<file path="config.mk">
export PLATFORM = ihp-sg13g2
export DESIGN_NAME = ife_block_splitter_flat
export DESIGN_NICKNAME = d
export VERILOG_FILES = /design/src/rtl/ife_pkg.sv /design/src/rtl/ife_block_splitter_if.sv /design/src/rtl/ife_parcel_select.sv /design/src/rtl/ife_block_splitter.sv /design/src/flat_wrapper.sv
export SDC_FILE = /design/constraint.sdc
export NUM_CORES = 1
export LEC_CHECK = 0
export ABC_AREA = 1
export BUFFER_PORTS_ARGS = -buffer_cell sg13g2_buf_4
export CORE_ASPECT_RATIO = 0.7
export CORE_MARGIN = 24
export CORE_UTILIZATION = 40
export CTS_CLUSTER_SIZE = 8
export DETAILED_ROUTE_END_ITERATION = 12
export MAX_ROUTING_LAYER = Metal4
export PLACE_DENSITY_LB_ADDON = 0.2
export SLEW_MARGIN = 15
export SYNTH_ARGS = -nofsm -noshare
export SYNTH_HDL_FRONTEND = slang
export SYNTH_SLANG_ARGS = --single-unit
</file>
<file path="constraint.sdc">
create_clock -name clk -period 2.31 [get_ports clk]
set_input_delay 0.231 -clock clk [delete_from_list [all_inputs] [get_ports clk]]
set_output_delay 0.231 -clock clk [all_outputs]
set_load 0.005 [all_outputs]
</file>
<file path="src/rtl/ife_pkg.sv">
`default_nettype none
// ============================================================================
// Module      : ife_pkg
// Description : Shared types and helpers for the instruction-fetch block
//               splitter: FSM state encoding, parcel width, RVC detection.
// Revision    : 1.0 - initial release
// ============================================================================
package ife_pkg;

    localparam int PARCEL_W = 16;

    typedef enum logic [1:0] {
        S_EMPTY = 2'd0,
        S_HOLD  = 2'd1,
        S_WAIT  = 2'd2
    } ife_split_state_t;

    // A parcel whose two low bits are not 2'b11 is a complete 16-bit instruction.
    function automatic logic is_rvc(input logic [15:0] parcel);
        return (parcel[1:0] != 2'b11);
    endfunction

endpackage : ife_pkg
`default_nettype wire

</file>
<file path="src/rtl/ife_block_splitter_if.sv">
`default_nettype none
// ============================================================================
// Module      : ife_block_splitter_if
// Description : Queue-side, redirect and instruction-side signals of the
//               block splitter. The slave modport is the splitter's view.
// Revision    : 1.0 - initial release
// ============================================================================
interface ife_block_splitter_if #(
    parameter int BLOCK_WIDTH = 128,
    parameter int ADDR_WIDTH  = 32
);
    logic [BLOCK_WIDTH-1:0] q_block;
    logic                   q_empty;
    logic                   q_pop;
    logic                   flush;
    logic [ADDR_WIDTH-1:0]  flush_pc;
    logic                   inst_valid;
    logic                   inst_ready;
    logic [31:0]            inst_data;
    logic [ADDR_WIDTH-1:0]  inst_pc;
    logic                   inst_is_rvc;

    modport master (
        output q_block, q_empty, flush, flush_pc, inst_ready,
        input  q_pop, inst_valid, inst_data, inst_pc, inst_is_rvc
    );

    modport slave (
        input  q_block, q_empty, flush, flush_pc, inst_ready,
        output q_pop, inst_valid, inst_data, inst_pc, inst_is_rvc
    );
endinterface : ife_block_splitter_if
`default_nettype wire

</file>
<file path="src/rtl/ife_parcel_select.sv">
`default_nettype none
// ============================================================================
// Module      : ife_parcel_select
// Description : Picks parcel ptr (and ptr+1) out of the buffered block and
//               forms the candidate instruction and its length.
// Revision    : 1.0 - initial release
// ============================================================================
module ife_parcel_select
    import ife_pkg::*;
#(
    parameter  int BLOCK_WIDTH = 128,
    localparam int c_nparcel   = BLOCK_WIDTH / PARCEL_W,
    localparam int c_ptr_w     = $clog2(c_nparcel)
) (
    input  wire logic [BLOCK_WIDTH-1:0] i_blk,
    input  wire logic [c_ptr_w-1:0]     i_ptr,
    output logic      [31:0]            o_cand_data,
    output logic                        o_cand_rvc
);

    logic [PARCEL_W-1:0] w_parcels [c_nparcel];
    logic [c_ptr_w-1:0]  w_ptr_hi;
    logic [PARCEL_W-1:0] w_lo;
    logic [PARCEL_W-1:0] w_hi;

    generate
        for (genvar gi = 0; gi < c_nparcel; gi++) begin : g_parcels
            assign w_parcels[gi] = i_blk[gi*PARCEL_W +: PARCEL_W];
        end
    endgenerate

    // The upper half wraps at the last parcel; that case is a straddle and
    // the caller never presents the wrapped value.
    assign w_ptr_hi = i_ptr + c_ptr_w'(1);

    // Candidate: zero-extended RVC parcel, or the two-parcel 32-bit word.
    always_comb begin
        w_lo        = w_parcels[i_ptr];
        w_hi        = w_parcels[w_ptr_hi];
        o_cand_rvc  = is_rvc(w_lo);
        o_cand_data = o_cand_rvc ? {16'h0000, w_lo} : {w_hi, w_lo};
    end

endmodule : ife_parcel_select
`default_nettype wire

</file>
<file path="src/rtl/ife_block_splitter.sv">
`default_nettype none
// ============================================================================
// Module      : ife_block_splitter
// Description : Splits 128-bit fetch blocks into one RISC-V instruction per
//               cycle (RVC and 32-bit, including block-straddling words),
//               with PC tracking and redirect support.
// Revision    : 1.0 - initial release
// ============================================================================
module ife_block_splitter
    import ife_pkg::*;
#(
    parameter int BLOCK_WIDTH = 128,
    parameter int ADDR_WIDTH  = 32
) (
    input  wire logic          clk,
    input  wire logic          rst_n,
    ife_block_splitter_if.slave bus
);

    localparam int c_nparcel     = BLOCK_WIDTH / PARCEL_W;
    localparam int c_block_bytes = BLOCK_WIDTH / 8;
    localparam int c_ptr_w       = $clog2(c_nparcel);
    localparam int c_ofs_w       = c_ptr_w + 1;
    localparam int c_adv_w       = c_ptr_w + 1;

    localparam logic [c_ptr_w-1:0]    c_last      = c_ptr_w'(c_nparcel - 1);
    localparam logic [c_adv_w-1:0]    c_nparcel_v = c_adv_w'(c_nparcel);
    localparam logic [ADDR_WIDTH-1:0] c_blk_step  = ADDR_WIDTH'(c_block_bytes);

    ife_split_state_t        r_state,     w_state_n;
    logic [BLOCK_WIDTH-1:0]  r_buf,       w_buf_n;
    logic [ADDR_WIDTH-1:0]   r_block_pc,  w_block_pc_n;
    logic [c_ptr_w-1:0]      r_ptr,       w_ptr_n;
    logic [c_ptr_w-1:0]      r_start_ptr, w_start_ptr_n;
    logic [PARCEL_W-1:0]     r_lo,        w_lo_n;
    logic                    r_str_pend,  w_str_pend_n;

    logic [31:0]             w_cand_data;
    logic                    w_cand_rvc;
    logic                    w_straddle;
    logic                    w_valid;
    logic                    w_hs;
    logic                    w_pop;
    logic [31:0]             w_data;
    logic [ADDR_WIDTH-1:0]   w_pc;
    logic                    w_rvc;
    logic [c_adv_w-1:0]      w_sum;

    // Bit 0 of the redirect target is meaningless for 16-bit aligned code.
    logic w_unused_ok;
    assign w_unused_ok = bus.flush_pc[0];

    ife_parcel_select #(
        .BLOCK_WIDTH (BLOCK_WIDTH)
    ) u_parcel_select (
        .i_blk       (r_buf),
        .i_ptr       (r_ptr),
        .o_cand_data (w_cand_data),
        .o_cand_rvc  (w_cand_rvc)
    );

    // Presentation decode: everything below depends only on registered state.
    always_comb begin
        w_straddle = (r_state == S_HOLD) && !r_str_pend && !w_cand_rvc && (r_ptr == c_last);
        w_valid    = (r_state == S_HOLD) && !w_straddle;
        w_data     = r_str_pend ? {r_buf[PARCEL_W-1:0], r_lo} : w_cand_data;
        w_rvc      = !r_str_pend && w_cand_rvc;
        w_pc       = r_str_pend ? (r_block_pc - ADDR_WIDTH'(2))
                                : (r_block_pc + ADDR_WIDTH'({r_ptr, 1'b0}));
        w_hs       = w_valid && bus.inst_ready;
        w_sum      = {1'b0, r_ptr} + (w_cand_rvc ? c_adv_w'(1) : c_adv_w'(2));
    end

    assign bus.inst_valid  = w_valid;
    assign bus.inst_data   = w_valid ? w_data : 32'h0;
    assign bus.inst_pc     = w_valid ? w_pc : '0;
    assign bus.inst_is_rvc = w_valid && w_rvc;
    assign bus.q_pop       = w_pop;

    // Next-state and pop logic; a redirect overrides every other action.
    always_comb begin
        w_state_n     = r_state;
        w_buf_n       = r_buf;
        w_block_pc_n  = r_block_pc;
        w_ptr_n       = r_ptr;
        w_start_ptr_n = r_start_ptr;
        w_lo_n        = r_lo;
        w_str_pend_n  = r_str_pend;
        w_pop         = 1'b0;

        if (bus.flush) begin
            w_block_pc_n  = {bus.flush_pc[ADDR_WIDTH-1:c_ofs_w], {c_ofs_w{1'b0}}};
            w_start_ptr_n = bus.flush_pc[c_ofs_w-1:1];
            w_str_pend_n  = 1'b0;
            w_state_n     = S_EMPTY;
        end else begin
            case (r_state)
                S_EMPTY: begin
                    if (!bus.q_empty) begin
                        w_pop         = 1'b1;
                        w_buf_n       = bus.q_block;
                        w_ptr_n       = r_start_ptr;
                        w_start_ptr_n = '0;
                        w_state_n     = S_HOLD;
                    end
                end
                S_HOLD: begin
                    if (w_straddle) begin
                        // Low half latched; the high half is parcel 0 of the next block.
                        w_lo_n = w_cand_data[PARCEL_W-1:0];
                        if (!bus.q_empty) begin
                            w_pop        = 1'b1;
                            w_buf_n      = bus.q_block;
                            w_block_pc_n = r_block_pc + c_blk_step;
                            w_str_pend_n = 1'b1;
                            w_ptr_n      = '0;
                        end else begin
                            w_state_n = S_WAIT;
                        end
                    end else if (w_hs) begin
                        if (r_str_pend) begin
                            w_ptr_n      = c_ptr_w'(1);
                            w_str_pend_n = 1'b0;
                        end else if (w_sum == c_nparcel_v) begin
                            w_block_pc_n = r_block_pc + c_blk_step;
                            w_ptr_n      = '0;
                            if (!bus.q_empty) begin
                                w_pop   = 1'b1;
                                w_buf_n = bus.q_block;
                            end else begin
                                w_state_n = S_EMPTY;
                            end
                        end else begin
                            w_ptr_n = w_sum[c_ptr_w-1:0];
                        end
                    end
                end
                S_WAIT: begin
                    if (!bus.q_empty) begin
                        w_pop        = 1'b1;
                        w_buf_n      = bus.q_block;
                        w_block_pc_n = r_block_pc + c_blk_step;
                        w_str_pend_n = 1'b1;
                        w_ptr_n      = '0;
                        w_state_n    = S_HOLD;
                    end
                end
                default: begin
                    w_state_n = S_EMPTY;
                end
            endcase
        end
    end

    // State register with asynchronous reset.
    always_ff @(posedge clk or negedge rst_n) begin
        if (!rst_n) begin
            r_state     <= S_EMPTY;
            r_buf       <= '0;
            r_block_pc  <= '0;
            r_ptr       <= '0;
            r_start_ptr <= '0;
            r_lo        <= '0;
            r_str_pend  <= 1'b0;
        end else begin
            r_state     <= w_state_n;
            r_buf       <= w_buf_n;
            r_block_pc  <= w_block_pc_n;
            r_ptr       <= w_ptr_n;
            r_start_ptr <= w_start_ptr_n;
            r_lo        <= w_lo_n;
            r_str_pend  <= w_str_pend_n;
        end
    end

endmodule : ife_block_splitter
`default_nettype wire

</file>
<file path="src/flat_wrapper.sv">
// flat-port wrapper written by rule: the top's interface ports become plain ports
module ife_block_splitter_flat import ife_pkg::*;
#(
    parameter int BLOCK_WIDTH = 128,
    parameter int ADDR_WIDTH  = 32
)
  (clk, rst_n, bus_q_block, bus_q_empty, bus_flush, bus_flush_pc, bus_inst_ready, bus_q_pop, bus_inst_valid, bus_inst_data, bus_inst_pc, bus_inst_is_rvc);
  ife_block_splitter_if #(.BLOCK_WIDTH(BLOCK_WIDTH), .ADDR_WIDTH(ADDR_WIDTH)) bus_i ();
  input  wire logic clk;
  input  wire logic rst_n;
  input wire logic [$bits(bus_i.q_block)-1:0] bus_q_block;
  input wire logic [$bits(bus_i.q_empty)-1:0] bus_q_empty;
  input wire logic [$bits(bus_i.flush)-1:0] bus_flush;
  input wire logic [$bits(bus_i.flush_pc)-1:0] bus_flush_pc;
  input wire logic [$bits(bus_i.inst_ready)-1:0] bus_inst_ready;
  output wire logic [$bits(bus_i.q_pop)-1:0] bus_q_pop;
  output wire logic [$bits(bus_i.inst_valid)-1:0] bus_inst_valid;
  output wire logic [$bits(bus_i.inst_data)-1:0] bus_inst_data;
  output wire logic [$bits(bus_i.inst_pc)-1:0] bus_inst_pc;
  output wire logic [$bits(bus_i.inst_is_rvc)-1:0] bus_inst_is_rvc;
  assign bus_i.q_block = bus_q_block;
  assign bus_i.q_empty = bus_q_empty;
  assign bus_i.flush = bus_flush;
  assign bus_i.flush_pc = bus_flush_pc;
  assign bus_i.inst_ready = bus_inst_ready;
  assign bus_q_pop = bus_i.q_pop;
  assign bus_inst_valid = bus_i.inst_valid;
  assign bus_inst_data = bus_i.inst_data;
  assign bus_inst_pc = bus_i.inst_pc;
  assign bus_inst_is_rvc = bus_i.inst_is_rvc;
  ife_block_splitter #(.BLOCK_WIDTH(BLOCK_WIDTH), .ADDR_WIDTH(ADDR_WIDTH)) u_core (.clk(clk), .rst_n(rst_n), .bus(bus_i));
endmodule
</file>
==> results_dict.tcl, run 1 <==
set metrics [dict create \
    status "finished with violations" \
    violations "max-fanout violations, negative setup slack" \
    crit_fanout 7 \
    tightest_slew_ns 0.290 \
    fin_worst_skew_ns 0.00639 \
    drive_above_1_share 0.275 \
    post-route-min-period_ns 2.36 \
    die_area_sq_mm 0.0757 \
    coreArea_sq_mm 0.0501 \
    die_y_um 238 \
    final_cell_area_sq_mm 0.0273 \
    clk_latency_ns 0.38 \
    min_path_type "in2reg" \
    first_pass_iters 5 \
    synth_area_leaders "dfrbpq_1, mux2_1, a22oi_1" \
    num_vias 11000 \
    fin_crit_sh 1.02 \
    ys_warn_count 1 \
    numClockSinks 181 \
    dpl.hpwl_mm 45.1 \
    grt_pass1_vias 11700 \
    drt_wl_total_mm 56.6 \
    maxCapViolations 0 \
    postLayoutSetupSlackWorst_ns -0.0517 \
    setup.worst_path.end_class "primary output" \
    die_w_um 319 \
    synth_top_area_frac 0.432 \
    wl_per_cell_um 31.9 \
    syn_nets 1470 \
    cts_tree "built" \
    setup_violations 7 \
    first_iter_violations 526 \
    gr-usage-all-layers 0.134 \
    n_fill_cell 2779 \
    drv_fanout 1 \
    grt_overflow_total 0 \
    grt_pass1_wl_mm 84.3 \
    io_pins 232 \
    total_power_mw 19.4 \
    synthCells 1305 \
    p_leak_nw 1640 \
    power_density_mw_per_mm2 709 \
    clkTransAtPathRegs_ns 0.03 \
    layout.nets 1933 \
    crit_arrival_ns 2.13 \
    ys.flop_type "dfrbpq_1" \
    postRouteAntennaNets 0 \
    rsz0062_at_grt "yes" \
    place_congestion 0.695 \
    utilization 0.545 \
    htree_num_levels 5 \
    cp-start-kind "flip-flop" \
    antenna_found_initial 0 \
    yosysUniqueCellTypes 36 \
    numCtsBuffers 49 \
    antennaDiodeCount 0 \
    setup-tns-final_ns -0.166 \
    clock_path_buffers 3 \
    report.final.slew_viol_count 0 \
    max_freq_mhz 423 \
    hold_viol_final 0 \
    final_common_cell "buf_4" \
    area_delta_synth_final_pct 33.1 \
    grt_max_degree 17 \
    cp.required_ns 2.08 \
    rows 49 \
    critical_path_class "reg2out" \
    start_util 0.409 \
    vias_per_cell 6.20 \
    dpl-instance-area_sq_mm 0.0243 \
    vdd_drop_max_uv 18100 \
    cts_root_buf "buf_8" \
    syn_area_sq_mm 0.0205 \
    slew_headroom 0.885 \
    tapcell.inserted 0 \
    syn_avg_cell_area_sq_um 15.7 \
    yosys.area.top_type "dfrbpq_1" \
    synth_seq_cells 181 \
    yosysSeqAreaShare 0.432 \
    portBuffers 229 \
    drc 0 \
    mostFrequentLayoutCells "buf_4, buf_1, dfrbpq_1, mux2_1, nand2_1" \
]
-- cell families after synthesis --
| logic type | Yosys count | synth area share |
|---|---|---|
| flip-flops | 181 | 0.432 |
| other | 1 | 0.000354 |
| AND/OR/NAND/NOR | 422 | 0.175 |
| XOR/XNOR | 42 | 0.0297 |
| buffers and inverters | 195 | 0.0779 |
| multiplexers | 139 | 0.123 |
| AO/OA/AOI/OAI | 325 | 0.162 |
-- power breakdown --
group / switching (mW) / internal [mW]
sequential: 0.914 / 6.30
clock: 1.04 / 2.07
combinational: 4.58 / 4.44
total: 6.54 / 12.8
-- synth_stat cells (2+ instances only) --
master,n
inv_8,2
buf_1,62
buf_4,14
inv_1,87
a21o_1,8
and3_1,13
nand2_1,147
nand3_1,56
nand2b_1,5
nand2_2,24
nor2_2,13
xnor2_1,41
and2_1,9
buf_8,9
a21oi_2,3
mux2_1,139
dfrbpq_1,181
nor2_1,89
nor2b_2,2
nor3_2,3
nand2b_2,2
a21oi_1,96
nand4_1,13
buf_2,10
a22oi_1,107
inv_4,4
nor3_1,21
nor2b_1,18
o21ai_1,87
inv_2,6
nor4_1,2
nand3b_1,5
a221oi_1,24
-- through the flow --
step | worst slack, ns | hold WS [ns] | cells
3_3_place_gp | -0.00501 | 0.278 | 1605
4_1_cts | -0.0362 | 0.00226 | 1755
2_1_floorplan | 0.517 | 0.263 | 1305
3_5_place_dp | 0.000242 | 0.279 | 1605
6_report | -0.0517 | 0.0277 | 1777
5_1_grt | -0.282 | 0.000450 | 1777
-- metal layers --
layer | up-vias | routed length, um | global-route usage
Metal5 | - | 0 | -
Metal4 | 0 | 1390 | 0.000574
Metal3 | 271 | 27000 | 0.168
Metal2 | 5124 | 28200 | 0.224
Metal1 | 5626 | - | -
-- area by class of cell --
| class | instances | area, sq um | area share |
|---|---|---|---|
| Inverter | 99 | 628 | 0.0230 |
| Clock inverter | 11 | 59.9 | 0.00219 |
| Timing Repair Buffer | 508 | 5980 | 0.219 |
| Tie cell | 1 | 7.26 | 0.000266 |
| Sequential cell | 181 | 8870 | 0.325 |
| Clock buffer | 49 | 1500 | 0.0551 |
| Multi-Input combinational cell | 928 | 10300 | 0.376 |
-- worst paths after layout --
check / startpoint / to / slack [ns] / cells past startpoint
min: bus_flush_pc[3] / u_core.r_start_ptr[2] / 0.03 / 3
max: u_core.r_ptr[1] / bus_inst_pc[28] / -0.05 / 23
max reg2reg: u_core.r_ptr[1] / u_core.r_buf[22] / 0.15 / 17
min in group asynchronous: rst_n / u_core.r_buf[64] / 0.26 / 2
max in group asynchronous: rst_n / u_core.r_buf[24] / 1.49 / 4
min reg2reg: u_core.r_lo[1] / u_core.r_lo[1] / 0.29 / 1
-- critical path, cell delays in order (launching register included) --
cell      delay, ns
dfrbpq_2       0.18
nor2_2         0.08
nand2_2        0.07
nand2_2        0.06
buf_8          0.10
buf_2          0.08
xnor2_1        0.11
nand2_1        0.11
nor2_1         0.08
nand2_1        0.06
nand2_2        0.05
nand2_2        0.05
nand2_2        0.05
nand2_2        0.06
nand2_2        0.05
nand2_2        0.05
nand2b_2       0.05
nand2_2        0.05
nand2_2        0.06
nand2_2        0.05
nand3_1        0.05
nand2_1        0.07
nor2_2         0.07
buf_4          0.09
-- flip-flops by register name (all words and copies together) (netlist names) --
name / cells
u_core.r_str_pend: 1
u_core.r_ptr: 3
u_core.r_start_ptr: 3
u_core.r_state: 2
u_core.r_buf: 128
u_core.r_block_pc: 28
u_core.r_lo: 16
-- timing repair --
action,CTS,global route
setup buffers,90,32
pin swaps,25,31
hold buffers,1,10
endpoints found under the hold margin,1,10
gates resized for setup,77,78
endpoints found under the setup margin,70,115
(Power assumes the default switching activity.)
==> run 2, diff against run 1 <==
--- a/config.mk
+++ b/config.mk
@@ -8,10 +8,10 @@
 export ABC_AREA = 1
 export BUFFER_PORTS_ARGS = -buffer_cell sg13g2_buf_4
 export CORE_ASPECT_RATIO = 0.7
-export CORE_MARGIN = 24
 export CORE_UTILIZATION = 40
 export CTS_CLUSTER_SIZE = 8
 export DETAILED_ROUTE_END_ITERATION = 12
+export HOLD_SLACK_MARGIN = 0.1
 export MAX_ROUTING_LAYER = Metal4
 export PLACE_DENSITY_LB_ADDON = 0.2
 export SLEW_MARGIN = 15
==> run 2 against run 1 <==
Effect of this change: the run still ends with max-fanout violations, negative setup slack unresolved; count of clock-buffer cells in the layout unchanged; first-iteration DRC count increased by 14%; non-clock buffer count increased by 117; sequential share of layout area decreased by 2.2 points; final cell count increased by 6.6%; sequential cell count unchanged.
==> results_dict.tcl, run 2 (same netlist as run 1, synthesis figures left out) <==
set metrics [dict create \
    mostFrequentLayoutCells "buf_4, dfrbpq_1, buf_1, dlygate4sd3_1, mux2_1" \
    fin_worst_skew_ns 0.00824 \
    die_area_sq_mm 0.0686 \
    vdd_drop_max_uv 23400 \
    coreArea_sq_mm 0.0501 \
    die_y_um 225 \
    vias_per_cell 6.06 \
    tightest_slew_ns 0.330 \
    layout.nets 2050 \
    clock_path_buffers 3 \
    largest-register "u_core.r_buf" \
    setup_violations 7 \
    crit_fanout 8 \
    place_congestion 0.663 \
    violations "max-fanout violations, negative setup slack" \
    drv_fanout 1 \
    p_leak_nw 1560 \
    swShare 0.336 \
    setup-tns-final_ns -0.189 \
    cp.required_ns 2.08 \
    dp_slack_ns -0.0271 \
    slowest_delay_ns 0.18 \
    numCtsBuffers 49 \
    internal_power_mw 12.8 \
    hold_viol_final 0 \
    power.switching_mw 6.48 \
    area_delta_synth_final_pct 43.0 \
    dpl-instance-area_sq_mm 0.0241 \
    maxCapViolations 0 \
    first_iter_violations 601 \
    cp-start-kind "flip-flop" \
    setup.worst_path.end_class "primary output" \
    rsz0062_at_grt "yes" \
    placed_cells 1600 \
    clkTransAtPathRegs_ns 0.03 \
    postLayoutSetupSlackWorst_ns -0.0668 \
    rows 49 \
    numClockSinks 181 \
    power_density_mw_per_mm2 658 \
    drt_wl_total_mm 57.2 \
    clockPowerShare 0.161 \
    dpl.hpwl_mm 43.4 \
    grt_max_degree 17 \
    htree_num_levels 5 \
    total_power_mw 19.3 \
    drc 0 \
    slew_headroom 0.868 \
    final_common_cell "buf_4" \
    drive_above_1_share 0.246 \
    holdWs_ns 0.133 \
    gr-usage-all-layers 0.147 \
    antennaDiodeCount 0 \
    postRouteAntennaNets 0 \
    die_w_um 306 \
    fin_crit_sh 1.03 \
    crit_arrival_ns 2.15 \
    grt_pass1_vias 12000 \
    num_vias 11500 \
    seqPwrFrac 0.374 \
    largest_reg_flops 128 \
    portBuffers 229 \
    start_util 0.410 \
    post-route-min-period_ns 2.38 \
    min_path_type "in2reg" \
    layout.cells.non_filler 1894 \
    largestRegisters "u_core.r_buf x128, u_core.r_block_pc x28, u_core.r_lo x16" \
    utilization 0.586 \
    status "finished with violations" \
    first_pass_iters 4 \
    p_comb_frac 0.465 \
    final_cell_area_sq_mm 0.0293 \
    wl_per_cell_um 30.2 \
    cts_root_buf "buf_8" \
    grt_overflow_total 0 \
    max_freq_mhz 421 \
    slowest_stage "dfrbpq_2" \
    crit_chain "nor2_2 -> nand2_2 -> nand2_2 -> buf_8 -> buf_16 -> buf_8 -> xnor2_1 -> inv_1 -> nor2_2 -> inv_2 -> nor3_2 -> nand2_2 -> nand2_2 -> nand2_2 -> nand2b_2 -> nand2_2 -> nand2_2 -> nand2_2 -> nand3_1 -> nand2_2 -> nor2_2 -> buf_4" \
    grt_pass1_wl_mm 86.0 \
    tapcell.inserted 0 \
    report.final.slew_viol_count 0 \
    n_fill_cell 2616 \
    antenna_found_initial 0 \
    clk_latency_ns 0.38 \
    crit_top_cell "nand2_2" \
    cts_tree "built" \
    critical_path_class "reg2out" \
    io_pins 232 \
]
==> run 2: cell count changes in the layout (fill, tap and decap cells not counted), moves of 4 or more <==
cell	before	now
dlygate4sd3_1	11	151
buf_4	263	253
buf_2	46	41
a21oi_2	15	11
buf_1	177	170
a21oi_1	84	88
==> run 2: repair_timing <==
| item | 4_1_cts | 5_1_grt |
|---|---|---|
| pin swaps | 25 | 27 |
| hold buffers | 151 | 0 |
| setup buffers | 50 | 37 |
| gates resized for setup | 61 | 70 |
| endpoints found under the hold margin | 151 | 0 |
| endpoints found under the setup margin | 94 | 75 |
==> run 2: worst paths after layout <==
kind                       slack [ns]                     to  depth (start not counted)             start
hold / removal                   0.13  u_core.r_block_pc[14]                          5  bus_flush_pc[14]
setup / recovery                -0.07        bus_inst_pc[28]                         22   u_core.r_ptr[1]
max in group asynchronous        1.50      u_core.r_buf[102]                          4             rst_n
hold reg to reg                  0.29         u_core.r_lo[0]                          1    u_core.r_lo[0]
min in group asynchronous        0.22       u_core.r_buf[82]                          2             rst_n
setup reg to reg                 0.19  u_core.r_block_pc[15]                         19   u_core.r_ptr[1]
==> run 2: layout make-up <==
cell class,count,area (sq um),share of cell area
Clock buffer,49,1500,0.0513
Tie cell,1,7.26,0.000247
Inverter,99,621,0.0211
Clock inverter,11,59.9,0.00204
Multi-Input combinational cell,928,10200,0.349
Sequential cell,181,8870,0.302
Timing Repair Buffer,625,8050,0.274
==> run 2: worst max-delay path, delay by kind of cell (launching register included) <==
family	cells	cell delay [ns]
flip-flops	1	0.18
buffers and inverters	6	0.46
XOR/XNOR	1	0.09
AND/OR/NAND/NOR	15	1.03
==> run 2: metal layers <==
metal   GRT usage  wire (um)  vias up
Metal2      0.250      28800     5317
Metal5          -          0        -
Metal3      0.179      26200      284
Metal4    0.00439       2160        0
Metal1          -          -     5875
==> run 2: power groups by stage <==
| stage | Combinational (mW) | Sequential [mW] | Clock [mW] |
|---|---|---|---|
| 4_1_cts | 8.38 | 7.21 | 3.13 |
| 3_5_place_dp | 7.64 | 7.24 | 0 |
| 3_3_place_gp | 7.54 | 7.22 | 0 |
| 5_1_grt | 9.86 | 7.37 | 3.28 |
| 6_report | 8.97 | 7.22 | 3.12 |
| 2_1_floorplan | 4.99 | 6.83 | 0 |
==> run 3, diff against run 2 <==
--- a/config.mk
+++ b/config.mk
@@ -5,9 +5,8 @@
 export SDC_FILE = /design/constraint.sdc
 export NUM_CORES = 1
 export LEC_CHECK = 0
-export ABC_AREA = 1
 export BUFFER_PORTS_ARGS = -buffer_cell sg13g2_buf_4
-export CORE_ASPECT_RATIO = 0.7
+export CORE_ASPECT_RATIO = 0.75
 export CORE_UTILIZATION = 40
 export CTS_CLUSTER_SIZE = 8
 export DETAILED_ROUTE_END_ITERATION = 12
==> run 3 against run 2 <==
Effect of this change: the run ends with max-fanout violations unresolved; setup slack better by 0.24 ns; sequential power fell by 25%; clock skew down 0.0024 ns; final cell count is 19% lower; critical path depth decreased by 12; global-route usage is 1.6 points lower; via count is 16% lower; core utilization is 3.1 points lower.
==> results_dict.tcl, run 3 <==
set metrics [dict create \
    area_delta_synth_final_pct 36.0 \
    p_leak_nw 1670 \
    dp_slack_ns -0.152 \
    rsz0062_at_grt "no" \
    rows 51 \
    syn_nets 1209 \
    n_fill_cell 2554 \
    portBuffers 229 \
    fin_worst_skew_ns 0.00585 \
    syn_avg_cell_area_sq_um 19.7 \
    largest-register "u_core.r_buf" \
    clk_latency_ns 0.37 \
    ys.flop_type "dfrbpq_1" \
    cts_root_buf "buf_8" \
    vias_per_cell 6.26 \
    dpl.hpwl_mm 38.2 \
    layout.cells.non_filler 1531 \
    clkTransAtPathRegs_ns 0.03 \
    postRouteAntennaNets 0 \
    cts_tree "built" \
    gr-usage-all-layers 0.131 \
    drt_wl_total_mm 49.8 \
    final_cell_area_sq_mm 0.0280 \
    coreArea_sq_mm 0.0503 \
    grt_max_degree 17 \
    grt_pass1_vias 10400 \
    utilization 0.555 \
    critical_path_class "reg2out" \
    final_common_cell "buf_4" \
    antennaDiodeCount 0 \
    syn_area_sq_mm 0.0206 \
    tapcell.inserted 0 \
    start_util 0.408 \
    setup.worst_path.end_class "primary output" \
    setup_violations 0 \
    clock_path_buffers 3 \
    antenna_found_initial 0 \
    grt_busiest_layer "Metal2" \
    violations "max-fanout violations" \
    die_area_sq_mm 0.0687 \
    synth_most_common_cell "dfrbpq_1" \
    vdd_drop_max_uv 10700 \
    dpl-instance-area_sq_mm 0.0237 \
    drv_fanout 1 \
    wl_per_cell_um 32.5 \
    grt_use_metal2 0.235 \
    setup-tns-final_ns 0 \
    fin_crit_sh 0.923 \
    largest_reg_flops 128 \
    synth_seq_cells 181 \
    io_pins 232 \
    drc 0 \
    numClockSinks 181 \
    placed_cells 1306 \
    htree_num_levels 5 \
    grt_use_metal3 0.152 \
    yosysUniqueCellTypes 39 \
    hold_viol_final 0 \
    die_w_um 297 \
    yosysSeqAreaShare 0.431 \
    max_freq_mhz 469 \
    crit_arrival_ns 1.90 \
    layout.nets 1687 \
    synth_commonest_cells "dfrbpq_1, mux2_1, nand2_1" \
    post-route-min-period_ns 2.13 \
    place_congestion 0.658 \
    cp.required_ns 2.08 \
    grt_overflow_total 0 \
    slew_headroom 0.849 \
    first_iter_violations 468 \
    grt_pass1_wl_mm 76.1 \
    first_pass_iters 5 \
    ys_warn_count 1 \
    synthCells 1044 \
    maxCapViolations 0 \
    yosys.area.top_type "dfrbpq_1" \
    multiInputGateArea_sq_mm 0.0102 \
    postLayoutSetupSlackWorst_ns 0.177 \
    tightest_slew_ns 0.380 \
    status "finished with violations" \
    global_route.usage.metal4 0.000311 \
    mostFrequentLayoutCells "buf_4, dfrbpq_1, mux2_1, dlygate4sd3_1, buf_1" \
    drive_above_1_share 0.219 \
    report.final.slew_viol_count 0 \
    synth_top_area_frac 0.431 \
    largestRegisters "u_core.r_buf x128, u_core.r_block_pc x28, u_core.r_lo x16" \
    power_density_mw_per_mm2 449 \
    crit_fanout 8 \
    synth_area_leaders "dfrbpq_1, mux2_1, mux4_1" \
    numCtsBuffers 49 \
    die_y_um 231 \
    min_path_type "in2reg" \
    seq_area_sq_mm 0.00887 \
    num_vias 9591 \
    cp-start-kind "flip-flop" \
]
run 3: cell count changes after synthesis, moves of 28 or more:
cell	change
mux4_1	+64
a22oi_1	-89
mux2_1	+28
o21ai_1	-37
xnor2_1	-29
inv_1	-67
nor2_1	-46
nand2_1	-60
a21oi_1	-34
run 3: cells by family (layout without fill, tap and decap cells):
kind of cell	Yosys count	after routing	synth area share
DFF	181	181	0.431
muxes	231	231	0.266
AOI/OAI and AO/OA	140	140	0.0656
and+or+nand+nor	341	341	0.151
xor gates and xnor gates	15	15	0.0106
other	1	1	0.000353
buffers and inverters	135	622	0.0754
run 3: what timing repair did:
action,CTS,global route
setup buffers,3,2
endpoints found under the hold margin,161,0
hold buffers,160,0
endpoints found under the setup margin,69,50
resized for setup,7,7
pin swaps,2,1
run 3: worst paths after layout:
kind                                       start               endpoint  slack [ns]  depth (start not counted)
worst min-delay path            bus_flush_pc[17]  u_core.r_block_pc[17]        0.15                          3
min in group asynchronous                  rst_n       u_core.r_buf[76]        0.43                          2
worst min register to register    u_core.r_lo[1]         u_core.r_lo[1]        0.28                          1
worst max-delay path             u_core.r_ptr[0]      bus_inst_data[25]        0.18                         10
max in group asynchronous                  rst_n       u_core.r_buf[71]        1.17                          5
worst max register to register   u_core.r_ptr[0]       u_core.r_buf[10]        0.22                         11
run 3: worst max-delay path: stages, from the launching register on:
cell and delay [ns]:
dfrbpq_2 0.20, buf_8 0.09, mux4_1 0.22, mux2_2 0.20
nand3_1 0.08, nand2_2 0.12, buf_8 0.14, buf_2 0.11
buf_1 0.13, a21oi_1 0.11, buf_4 0.12
run 3: per-layer routing:
layer   routed length, um  share of wire
Metal5                  0              0
Metal4               1010          0.020
Metal2              26700           0.54
Metal3              22100           0.44
run 3: per-stage QoR:
step	total power [mW]	hold WS (ns)
after detailed placement	9.26	0.274
after floorplan	8.24	0.263
after global routing	13.1	0.112
final	12.5	0.150
after CTS	12.6	0.124
after global placement	9.23	0.274
run 3: area by class of cell:
type                    instances  share of cell area
multi-input cells             727               0.364
flip-flops and latches        181               0.317
repair buffers                541               0.259
clock buffers                  49              0.0538
inverters                      21             0.00415
clock inverters                11             0.00214
tie cells                       1            0.000260
run 3: power breakdown:
group | internal [mW] | switching (mW)
Combinational | 2.48 | 1.58
Sequential | 5.01 | 0.368
Clock | 2.07 | 1.04
Total | 9.56 | 2.98
